## src/rtl/dvp_camera_emulator.sv

```systemverilog
// OV7670-style DVP transmitter. Emits vsync/href/p_data as an RGB565 byte stream,
// two bytes per pixel with the high byte first. Pixels come from a frame buffer
// read port or from one of three internal test patterns.
//
// Ports:
//   p_clock      byte clock; one p_data byte per cycle
//   rst_n        asynchronous active-low reset
//   enable       start/continue frame generation
//   pattern_sel  0=frame buffer, 1=colour bars, 2=address ramp, 3=black
//   rd_en        frame buffer read strobe
//   rdaddr       frame buffer pixel address (line*H_ACTIVE + pixel)
//   rddata       frame buffer pixel, valid one cycle after rd_en
//   vsync        frame sync, active high (falling-edge registered)
//   href         line valid, active high (falling-edge registered)
//   p_data       RGB565 byte stream (falling-edge registered)
//   frame_done   one-cycle pulse on the first front-porch cycle
//   busy         high whenever a frame is in progress
module dvp_camera_emulator #(
  parameter int unsigned H_ACTIVE  = 640,
  parameter int unsigned V_ACTIVE  = 480,
  parameter int unsigned VSYNC_LEN = 20,
  parameter int unsigned V_BACK    = 34,
  parameter int unsigned H_BLANK   = 28,
  parameter int unsigned V_FRONT   = 20
) (
  input  logic        p_clock,
  input  logic        rst_n,
  input  logic        enable,
  input  logic [1:0]  pattern_sel,
  output logic        rd_en,
  output logic [18:0] rdaddr,
  input  logic [15:0] rddata,
  output logic        vsync,
  output logic        href,
  output logic [7:0]  p_data,
  output logic        frame_done,
  output logic        busy
);

  typedef enum logic [2:0] {StIdle, StVsync, StVback, StLine, StHblank, StVfront} state_e;

  localparam int unsigned BarW = (H_ACTIVE >= 8) ? H_ACTIVE / 8 : 1;

  localparam logic [15:0] VsyncLast  = 16'(VSYNC_LEN - 1);
  localparam logic [15:0] VbackLast  = 16'(V_BACK - 1);
  localparam logic [15:0] HblankLast = 16'(H_BLANK - 1);
  localparam logic [15:0] VfrontLast = 16'(V_FRONT - 1);
  // Prefetch slot for pixel 0 of a line: two cycles before the first href byte.
  localparam logic [15:0] VbackPre   = 16'(V_BACK - 2);
  localparam logic [15:0] HblankPre  = 16'(H_BLANK - 2);
  localparam logic [10:0] ByteLast   = 11'(2 * H_ACTIVE - 1);
  localparam logic [8:0]  LineLast   = 9'(V_ACTIVE - 1);
  localparam logic [18:0] AddrLast   = 19'(H_ACTIVE * V_ACTIVE - 1);
  localparam logic [10:0] BarLast    = 11'(BarW - 1);

  state_e      state_q;
  logic [15:0] cnt_q;
  logic [10:0] byte_q;
  logic [8:0]  line_q;
  logic [1:0]  pat_q;
  logic [15:0] pix_cnt_q;
  logic [10:0] bar_px_q;
  logic [2:0]  bar_idx_q;
  logic [15:0] fb_pix_q;
  logic        rd_pend_q;
  logic [15:0] bar_colour;
  logic [15:0] pixel;
  logic [7:0]  data_core;

  // Read slots: pixel n is requested on the high-byte cycle of pixel n-1, pixel 0
  // in the second-to-last blanking cycle.
  always_comb begin
    rd_en = 1'b0;
    if (pat_q == 2'd0) begin
      unique case (state_q)
        StVback:  rd_en = (cnt_q == VbackPre);
        StHblank: rd_en = (cnt_q == HblankPre);
        StLine:   rd_en = !byte_q[0] && (byte_q < ByteLast - 11'd1);
        default:  rd_en = 1'b0;
      endcase
    end
  end

  always_ff @(posedge p_clock or negedge rst_n) begin
    if (!rst_n) begin
      state_q    <= StIdle;
      cnt_q      <= '0;
      byte_q     <= '0;
      line_q     <= '0;
      pat_q      <= '0;
      pix_cnt_q  <= '0;
      bar_px_q   <= '0;
      bar_idx_q  <= '0;
      fb_pix_q   <= '0;
      rd_pend_q  <= 1'b0;
      rdaddr     <= '0;
      frame_done <= 1'b0;
      busy       <= 1'b0;
    end else begin
      frame_done <= 1'b0;
      rd_pend_q  <= rd_en;
      if (rd_pend_q) fb_pix_q <= rddata;
      if (rd_en) rdaddr <= (rdaddr == AddrLast) ? '0 : rdaddr + 19'd1;

      unique case (state_q)
        StIdle: begin
          if (enable) begin
            state_q   <= StVsync;
            cnt_q     <= '0;
            pat_q     <= pattern_sel;
            rdaddr    <= '0;
            pix_cnt_q <= '0;
            busy      <= 1'b1;
          end
        end
        StVsync: begin
          if (cnt_q == VsyncLast) begin
            state_q <= StVback;
            cnt_q   <= '0;
          end else begin
            cnt_q <= cnt_q + 16'd1;
          end
        end
        StVback: begin
          if (cnt_q == VbackLast) begin
            state_q <= StLine;
            cnt_q   <= '0;
            byte_q  <= '0;
            line_q  <= '0;
          end else begin
            cnt_q <= cnt_q + 16'd1;
          end
        end
        StLine: begin
          // Pixel-rate counters advance after the low byte.
          if (byte_q[0]) begin
            pix_cnt_q <= pix_cnt_q + 16'd1;
            if (bar_px_q == BarLast) begin
              bar_px_q  <= '0;
              bar_idx_q <= bar_idx_q + 3'd1;
            end else begin
              bar_px_q <= bar_px_q + 11'd1;
            end
          end
          if (byte_q == ByteLast) begin
            byte_q    <= '0;
            bar_px_q  <= '0;
            bar_idx_q <= '0;
            cnt_q     <= '0;
            if (line_q == LineLast) begin
              line_q     <= '0;
              state_q    <= StVfront;
              frame_done <= 1'b1;
            end else begin
              line_q  <= line_q + 9'd1;
              state_q <= StHblank;
            end
          end else begin
            byte_q <= byte_q + 11'd1;
          end
        end
        StHblank: begin
          if (cnt_q == HblankLast) begin
            state_q <= StLine;
            cnt_q   <= '0;
          end else begin
            cnt_q <= cnt_q + 16'd1;
          end
        end
        StVfront: begin
          if (cnt_q == VfrontLast) begin
            cnt_q <= '0;
            if (enable) begin
              state_q   <= StVsync;
              pat_q     <= pattern_sel;
              rdaddr    <= '0;
              pix_cnt_q <= '0;
            end else begin
              state_q <= StIdle;
              busy    <= 1'b0;
            end
          end else begin
            cnt_q <= cnt_q + 16'd1;
          end
        end
        default: state_q <= StIdle;
      endcase
    end
  end

  always_comb begin
    case (bar_idx_q)
      3'd0:    bar_colour = 16'hFFFF;
      3'd1:    bar_colour = 16'hFFE0;
      3'd2:    bar_colour = 16'h07FF;
      3'd3:    bar_colour = 16'h07E0;
      3'd4:    bar_colour = 16'hF81F;
      3'd5:    bar_colour = 16'hF800;
      3'd6:    bar_colour = 16'h001F;
      default: bar_colour = 16'h0000;
    endcase
  end

  always_comb begin
    unique case (pat_q)
      2'd0:    pixel = fb_pix_q;
      2'd1:    pixel = bar_colour;
      2'd2:    pixel = pix_cnt_q;
      default: pixel = 16'h0000;
    endcase
    data_core = 8'h00;
    if (state_q == StLine) data_core = byte_q[0] ? pixel[7:0] : pixel[15:8];
  end

  // Launch the bus on the falling edge so it is centred on the receiver's rising edge.
  always_ff @(negedge p_clock or negedge rst_n) begin
    if (!rst_n) begin
      vsync  <= 1'b0;
      href   <= 1'b0;
      p_data <= 8'h00;
    end else begin
      vsync  <= (state_q == StVsync);
      href   <= (state_q == StLine);
      p_data <= data_core;
    end
  end

endmodule

```

## config.mk

```make
export PLATFORM = ihp-sg13g2
export DESIGN_NAME = dvp_camera_emulator
export DESIGN_NICKNAME = d
export VERILOG_FILES = /design/src/rtl/dvp_camera_emulator.sv
export SDC_FILE = /design/constraint.sdc
export NUM_CORES = 1
export LEC_CHECK = 0
export BUFFER_PORTS_ARGS = -buffer_cell sg13g2_buf_4
export CORE_AREA = 17 17 159 162
export CTS_CLUSTER_SIZE = 4
export DETAILED_ROUTE_END_ITERATION = 6
export DIE_AREA = 0 0 176 179
export PLACE_DENSITY = 0.81
export RECOVER_POWER = 100
export SLEW_MARGIN = 40
export SYNTH_ARGS = -nofsm -noshare
export SYNTH_HDL_FRONTEND = slang
export SYNTH_SLANG_ARGS = --single-unit
```

## constraint.sdc

```tcl
create_clock -name p_clock -period 1.8 [get_ports p_clock]
set_clock_uncertainty 0.2 [all_clocks]
set_input_delay 0.54 -clock p_clock [delete_from_list [all_inputs] [get_ports p_clock]]
set_output_delay 0.54 -clock p_clock [all_outputs]
set_load 0.02 [all_outputs]
```

==> results of run 1 <==
## power groups by stage
stage,sequential [mW],clock (mW),combinational [mW]
after floorplan,4.54,0.0261,1.10
after global placement,4.52,0.0261,1.77
after detailed placement,4.54,0.0261,1.83
after CTS,4.54,3.81,2.08
after global routing,4.60,4.04,2.55
final,4.57,3.91,2.40
## final cells by class
class	count	area (sq um)	area share (%)
repair buffers	223	2450	15.6
multi-input cells	503	5590	35.7
inverters	25	145	0.927
clock buffers	50	1510	9.65
flip-flops and latches	119	5860	37.4
clock inverters	19	103	0.660
## routing by layer
metal	vias up	track usage (%)	part of all wire [%]
Metal1	3032	-	-
Metal5	-	0	0.025
Metal4	6	1.78	13
Metal2	3233	31.9	51
Metal3	498	15.4	36
## how the worst min path moves through the flow
stage / start / end / slack, ns
floorplan: line_q[4] / line_q[4] / 0.07
global placement: line_q[4] / line_q[4] / 0.08
detailed placement: line_q[4] / line_q[4] / 0.09
CTS: line_q[3] / line_q[3] / 0.1
global route: line_q[3] / line_q[3] / 0.12
finish: line_q[3] / line_q[3] / 0.09
## sequential cells by signal, summed over array words and instances (netlist names), 2 cells and up
signal / cells
line_q: 9
byte_q: 11
state_q: 3
p_data: 8
rdaddr: 19
pix_cnt_q: 16
pat_q: 2
bar_px_q: 11
bar_idx_q: 3
cnt_q: 16
fb_pix_q: 16
## cells in the final DEF, fill, tap and decap left out, drive strengths merged
master       Yosys  routed
mux2            36      36
nand2b           7       7
a21oi           53      53
o21ai           64      64
and3             9       9
and2            16      16
buf             50     272
dlygate4sd2      0       1
nor2            70      70
or2             12      12
nand2           33      33
nor2b           12      12
nand3b           4       4
a221oi           3       3
xor2            20      20
nand4           26      26
inv             26      44
dfrbpq         119     119
xnor2           19      19
a22oi            5       5
nand3           32      32
and4             9       9
nor4            21      21
or3             18      18
nor3            19      19
or4             10      10
a21o             5       5
## per-stage QoR
stage                     total power, mW  util [%]  hold slack (ns)  setup TNS, ns  instances
final                                10.9      79.1           0.0943         -20.79        939
after global routing                 11.2      79.1            0.121         -28.18        939
after CTS                            10.4      76.4           0.0973          -6.57        903
after detailed placement             6.40      66.6           0.0893          -8.02        826
after global placement               6.32      66.5           0.0832          -4.76        825
after floorplan                      5.67         -           0.0695          -1.37        698
## cell families after synthesis
| logic type | after synthesis |
|---|---|
| XOR/XNOR | 39 |
| flip-flops | 119 |
| AND/OR/NAND/NOR | 298 |
| multiplexers | 36 |
| buffers and inverters | 76 |
| AO/OA/AOI/OAI | 130 |
## repair_timing
action,4_1_cts,5_1_grt
endpoints found under the setup margin,42,93
setup buffers,10,39
resized for setup,49,83
pin swaps,17,48
==> results.sh, run 1 <==
export IMPL_htreeDepth=5
export IMPL_syn_avg_cell_area_sq_um=16.9
export IMPL_synthesis_area_sq_mm=0.0118
export IMPL_holdBufCountCts=0
export IMPL_nWellTaps=0
export IMPL_grt_pass1_wl_um=42200
export IMPL_finalHoldViolations=0
export IMPL_maxSlewHeadroom_pct=82.3
export IMPL_synth_comb_area_leader="simple AND/OR/NAND/NOR gates"
export IMPL_drt_iter0_drc=743
export IMPL_place_ws_ns=-0.200
export IMPL_critPathArrivalTime_ns=1.64
export IMPL_p_clk_share_pct=35.9
export IMPL_pwr_density_cell_mw_per_mm2=694
export IMPL_n_antenna_cell=0
export IMPL_synth_area_top_cells="dfrbpq_1, mux2_1, o21ai_1"
export IMPL_power_frac_comb_pct=22.1
export IMPL_fin_nets=952
export IMPL_cp_end_kind="output pin"
export IMPL_internal_power_mw=8.05
export IMPL_yosysTopAreaCell="dfrbpq_1"
export IMPL_ir_drop_mv=8.20
export IMPL_yosys_area_share_xor_xnor_pct=4.80
export IMPL_drt_drc_violations_left=0
export IMPL_ys_flop_type="dfrbpq_1"
export IMPL_start_util_pct=59.6
export IMPL_hold_path_depth=1
export IMPL_final_antenna_net_count=0
export IMPL_syn_num_nets=719
export IMPL_nFillCells=683
export IMPL_sw_frac_of_total_pct=25.9
export IMPL_synth_compound_area_share_pct=10.5
export IMPL_r2r_start="cnt_q[13]"
export IMPL_ys_seq_area_share_pct=49.4
export IMPL_rsz0062_at_grt="yes"
export IMPL_cp_num_buf_inv=1
export IMPL_worst_pin_slew_ns=0.445
export IMPL_status="complete, but fails checks"
export IMPL_gp_congestion=0.490
export IMPL_ys_seq_elements=119
export IMPL_cts_max_path_buffers=3
export IMPL_area_delta_synth_final_pct=32.8
export IMPL_cp_depth=1
export IMPL_drv_fanout=1
export IMPL_reg2regPathDepth=11
export IMPL_grt_max_degree=17
export IMPL_avgRoutedWirePerCell_um=33.4
export IMPL_slowest_stage="dfrbpq_2"
export IMPL_overflow=0
export IMPL_antenna_found_initial=0
export IMPL_cap_viol_max_count=0
export IMPL_crit_end="p_data[6]"
export IMPL_grt_pass1_vias=6161
export IMPL_yosysWarnings=1
export IMPL_wl_metal4_um=4130
export IMPL_via_count=6769
export IMPL_worstPathRequired_ns=1.06
export IMPL_hold_path_class="reg -> reg"
export IMPL_yosys_top_cells_count="dfrbpq_1, nor2_1, o21ai_1"
export IMPL_ff2ff_setup_slack_ns=-0.36
export IMPL_path_max_fanout=1
export IMPL_avgViaCountPerCell=7.21
export IMPL_ys_types=34
export IMPL_die_area_sq_mm=0.0315
export IMPL_routed_wirelength_um=31400
export IMPL_clk_pin_slew_ns=0.08
export IMPL_design_area_sq_mm=0.0157
export IMPL_io_pins=53
export IMPL_fp_dieH_um=179
export IMPL_violations="max-fanout violations, negative setup slack"
export IMPL_rows=37
export IMPL_clockRootBuffer="buf_8"
export IMPL_crit_start="p_data[6]"
export IMPL_grtUsageTotal_pct=11.7
export IMPL_setup_ws_ns=-0.576
export IMPL_syn_inst=698
export IMPL_cp_start_kind="flip-flop"
export IMPL_yosysMostFrequentCell="dfrbpq_1"
export IMPL_port_buffers=52
export IMPL_coreArea_sq_mm=0.0198
export IMPL_die_w_um=176
export IMPL_cp_top_family="flip-flops"
export IMPL_dp_hpwl_um=17300
export IMPL_layout_drive_gt1_share_pct=21.3
export IMPL_synth_mux_area_share_pct=5.54
export IMPL_leakagePower_nw=414
export IMPL_finalMaxSlewViolations=0
export IMPL_p_switching_mw=2.82
export IMPL_clkSinkCount=119
export IMPL_setup_viol=110
export IMPL_critPathKind="reg -> out"
export IMPL_cts_tree="built"
export IMPL_synthSimpleGateAreaFrac_pct=24.4
export IMPL_max_stage_delay_ns=0.23
export IMPL_crit_path_cell_trace="buf_8"
export IMPL_worstReg2RegEnd="pix_cnt_q[1]"
export IMPL_place_area_sq_mm=0.0132
export IMPL_synth_top_area_share_pct=49.4
export IMPL_clk_latency_ns=0.37
export IMPL_wl_metal2_um=15900
export IMPL_cts_buffers=49
export IMPL_dr_pass1_iters=5
export IMPL_p_seq_share_pct=42.0
export IMPL_wl_metal3_um=11400
Power figures use the tool's default switching activity.
==> inputs of run 2 (changes only) <==
--- a/config.mk
+++ b/config.mk
@@ -6,11 +6,11 @@
 export NUM_CORES = 1
 export LEC_CHECK = 0
 export BUFFER_PORTS_ARGS = -buffer_cell sg13g2_buf_4
-export CORE_AREA = 17 17 159 162
+export CORE_AREA = 17 17 172 175
 export CTS_CLUSTER_SIZE = 4
 export DETAILED_ROUTE_END_ITERATION = 6
-export DIE_AREA = 0 0 176 179
-export PLACE_DENSITY = 0.81
+export DIE_AREA = 0 0 189 192
+export PLACE_DENSITY = 0.69
 export RECOVER_POWER = 100
 export SLEW_MARGIN = 40
 export SYNTH_ARGS = -nofsm -noshare
==> run 2 against run 1 <==
The run still ends with max-fanout violations, negative setup slack unresolved; critical path depth unchanged; first-iteration DRC count down 43%; clock power down 4%; cell count down 2.1%; hold slack worse by 0.0044 ns; largest power group unchanged; routed wire length down 23%; die area up 15%; total power down 4.8%; highest routed layer unchanged; sequential share of layout area up 1.2 points; worst setup slack better by 0.093 ns; non-clock buffer count down 20; largest cell class unchanged.
==> results.sh, run 2 (synthesized netlist as in run 1, its figures left out) <==
export IMPL_status="complete, but fails checks"
export IMPL_violations="max-fanout violations, negative setup slack"
export IMPL_fin_cells=919
export IMPL_cts_max_path_buffers=3
export IMPL_nFillCells=1142
export IMPL_die_w_um=189
export IMPL_rsz0062_at_grt="yes"
export IMPL_p_clk_share_pct=36.2
export IMPL_dp_hpwl_um=17300
export IMPL_cp_top_family="flip-flops"
export IMPL_via_count=5880
export IMPL_drv_fanout=1
export IMPL_routed_wirelength_um=24100
export IMPL_cts_tree="built"
export IMPL_ff2ff_setup_slack_ns=-0.28
export IMPL_mostFrequentLayoutCells="buf_1, dfrbpq_1, nor2_1"
export IMPL_port_buffers=52
export IMPL_r2r_start="pat_q[0]"
export IMPL_die_area_sq_mm=0.0363
export IMPL_regArea_sq_mm=0.00586
export IMPL_gp_congestion=0.492
export IMPL_pwr_density_cell_mw_per_mm2=682
export IMPL_avgRoutedWirePerCell_um=26.2
export IMPL_grt_max_degree=17
export IMPL_power_frac_comb_pct=20.0
export IMPL_largest_reg_flops=19
export IMPL_htreeDepth=5
export IMPL_final_antenna_net_count=0
export IMPL_critPathKind="reg -> out"
export IMPL_coreArea_sq_mm=0.0240
export IMPL_clkSinkCount=119
export IMPL_worstReg2RegEnd="p_data[2]"
export IMPL_dr_pass1_iters=4
export IMPL_power_mw=10.3
export IMPL_setup_ws_ns=-0.483
export IMPL_hold_path_class="reg -> reg"
export IMPL_nWellTaps=0
export IMPL_cp_start_kind="flip-flop"
export IMPL_cts_buffers=49
export IMPL_worst_pin_slew_ns=0.369
export IMPL_avgViaCountPerCell=6.40
export IMPL_drt_drc_violations_left=0
export IMPL_area_delta_synth_final_pct=28.6
export IMPL_grtUsageTotal_pct=8.94
export IMPL_place_ws_ns=-0.194
export IMPL_regMostFlops="rdaddr"
export IMPL_p_seq_share_pct=43.8
export IMPL_grt_pass1_wl_um=38300
export IMPL_crit_end="p_data[4]"
export IMPL_setup_viol=21
export IMPL_cp_num_buf_inv=1
export IMPL_worstPathRequired_ns=1.06
export IMPL_layout_drive_gt1_share_pct=18.9
export IMPL_sw_frac_of_total_pct=23.8
export IMPL_holdBufCountCts=0
export IMPL_path_max_fanout=1
export IMPL_n_antenna_cell=0
export IMPL_max_stage_delay_ns=0.18
export IMPL_ir_drop_mv=30.1
export IMPL_cp_end_kind="output pin"
export IMPL_antenna_found_initial=0
export IMPL_leakagePower_nw=667
export IMPL_fp_dieH_um=192
export IMPL_finalHoldViolations=0
export IMPL_critPathArrivalTime_ns=1.54
export IMPL_cap_viol_max_count=0
export IMPL_io_pins=53
export IMPL_p_switching_mw=2.46
export IMPL_cp_depth=1
export IMPL_reg2regPathDepth=6
export IMPL_slowest_stage="dfrbpq_2"
export IMPL_clockRootBuffer="buf_8"
export IMPL_clk_latency_ns=0.37
export IMPL_crit_start="p_data[4]"
export IMPL_multiInputGateArea_sq_mm=0.00553
export IMPL_clk_pin_slew_ns=0.03
export IMPL_final_common_cell="buf_1"
export IMPL_internal_power_mw=7.89
export IMPL_drt_iter0_drc=427
export IMPL_worst_hold_slack_ns=0.0899
export IMPL_rows=41
export IMPL_hp_start="line_q[3]"
export IMPL_fin_nets=932
export IMPL_overflow=0
export IMPL_dpl_cell_count=831
export IMPL_crit_path_cell_trace="buf_8"
export IMPL_maxSlewHeadroom_pct=85.3
export IMPL_finalMaxSlewViolations=0
export IMPL_start_util_pct=49.2
export IMPL_grt_pass1_vias=6066
==> run 2: changes by cell type in the layout (fill, tap and decap cells not counted), moves of 2 or more <==
cell     before  now
nor2_2        4    2
nor4_2        8    5
a21oi_2      26   21
nor4_1       13   16
inv_1        41   43
nand2_2       3    0
a21oi_1      27   32
buf_16       21   16
nand2_1      30   33
nor2_1       66   68
buf_8        59   55
buf_1       149  141
==> run 2: stage by stage <==
| stage | area [sq um] | utilization, % | setup TNS [ns] |
|---|---|---|---|
| 6_report | 15200 | 63.3 | -7.00 |
| 5_1_grt | 15200 | 63.3 | -11.34 |
| 2_1_floorplan | 11900 | - | -1.37 |
| 3_3_place_gp | 13200 | 55.1 | -5.74 |
| 4_1_cts | 15200 | 63.6 | -7.91 |
| 3_5_place_dp | 13200 | 55.1 | -7.47 |
==> run 2: power groups by stage <==
stage | clock [mW] | sequential [mW] | combinational, mW
after CTS | 3.76 | 4.53 | 2.01
after global placement | 0.0261 | 4.54 | 1.79
final | 3.75 | 4.53 | 2.07
after floorplan | 0.0261 | 4.54 | 1.10
after global routing | 3.94 | 4.56 | 2.25
after detailed placement | 0.0261 | 4.55 | 1.84
==> run 2: layer usage <==
metal / routed length, um / part of all wire (%) / track usage [%]
Metal5: 28 / 0.12 / 0
Metal4: 940 / 3.9 / 0.0750
Metal3: 10100 / 42 / 13.3
Metal2: 13000 / 54 / 23.6
==> run 2: final cells by class <==
class	instances	share of cell area [%]
Multi-Input combinational cell	503	36.4
Timing Repair Buffer	203	13.4
Inverter	25	0.909
Sequential cell	119	38.6
Clock inverter	19	0.682
Clock buffer	50	9.96
==> run 2: repair_timing <==
item                       4_1_cts  5_1_grt
resized for setup               56       36
setup endpoints to repair       33       58
gates cloned                     0        0
setup buffers                   18       17
pin swaps                       35       25
==> run 2: worst min path at each step <==
stage | cells after the start | slack (ns) | to
2_1_floorplan | 1 | 0.07 | line_q[4]
3_3_place_gp | 1 | 0.08 | line_q[4]
3_5_place_dp | 1 | 0.09 | line_q[3]
4_1_cts | 1 | 0.09 | line_q[3]
5_1_grt | 1 | 0.11 | line_q[3]
6_report | 1 | 0.09 | line_q[3]
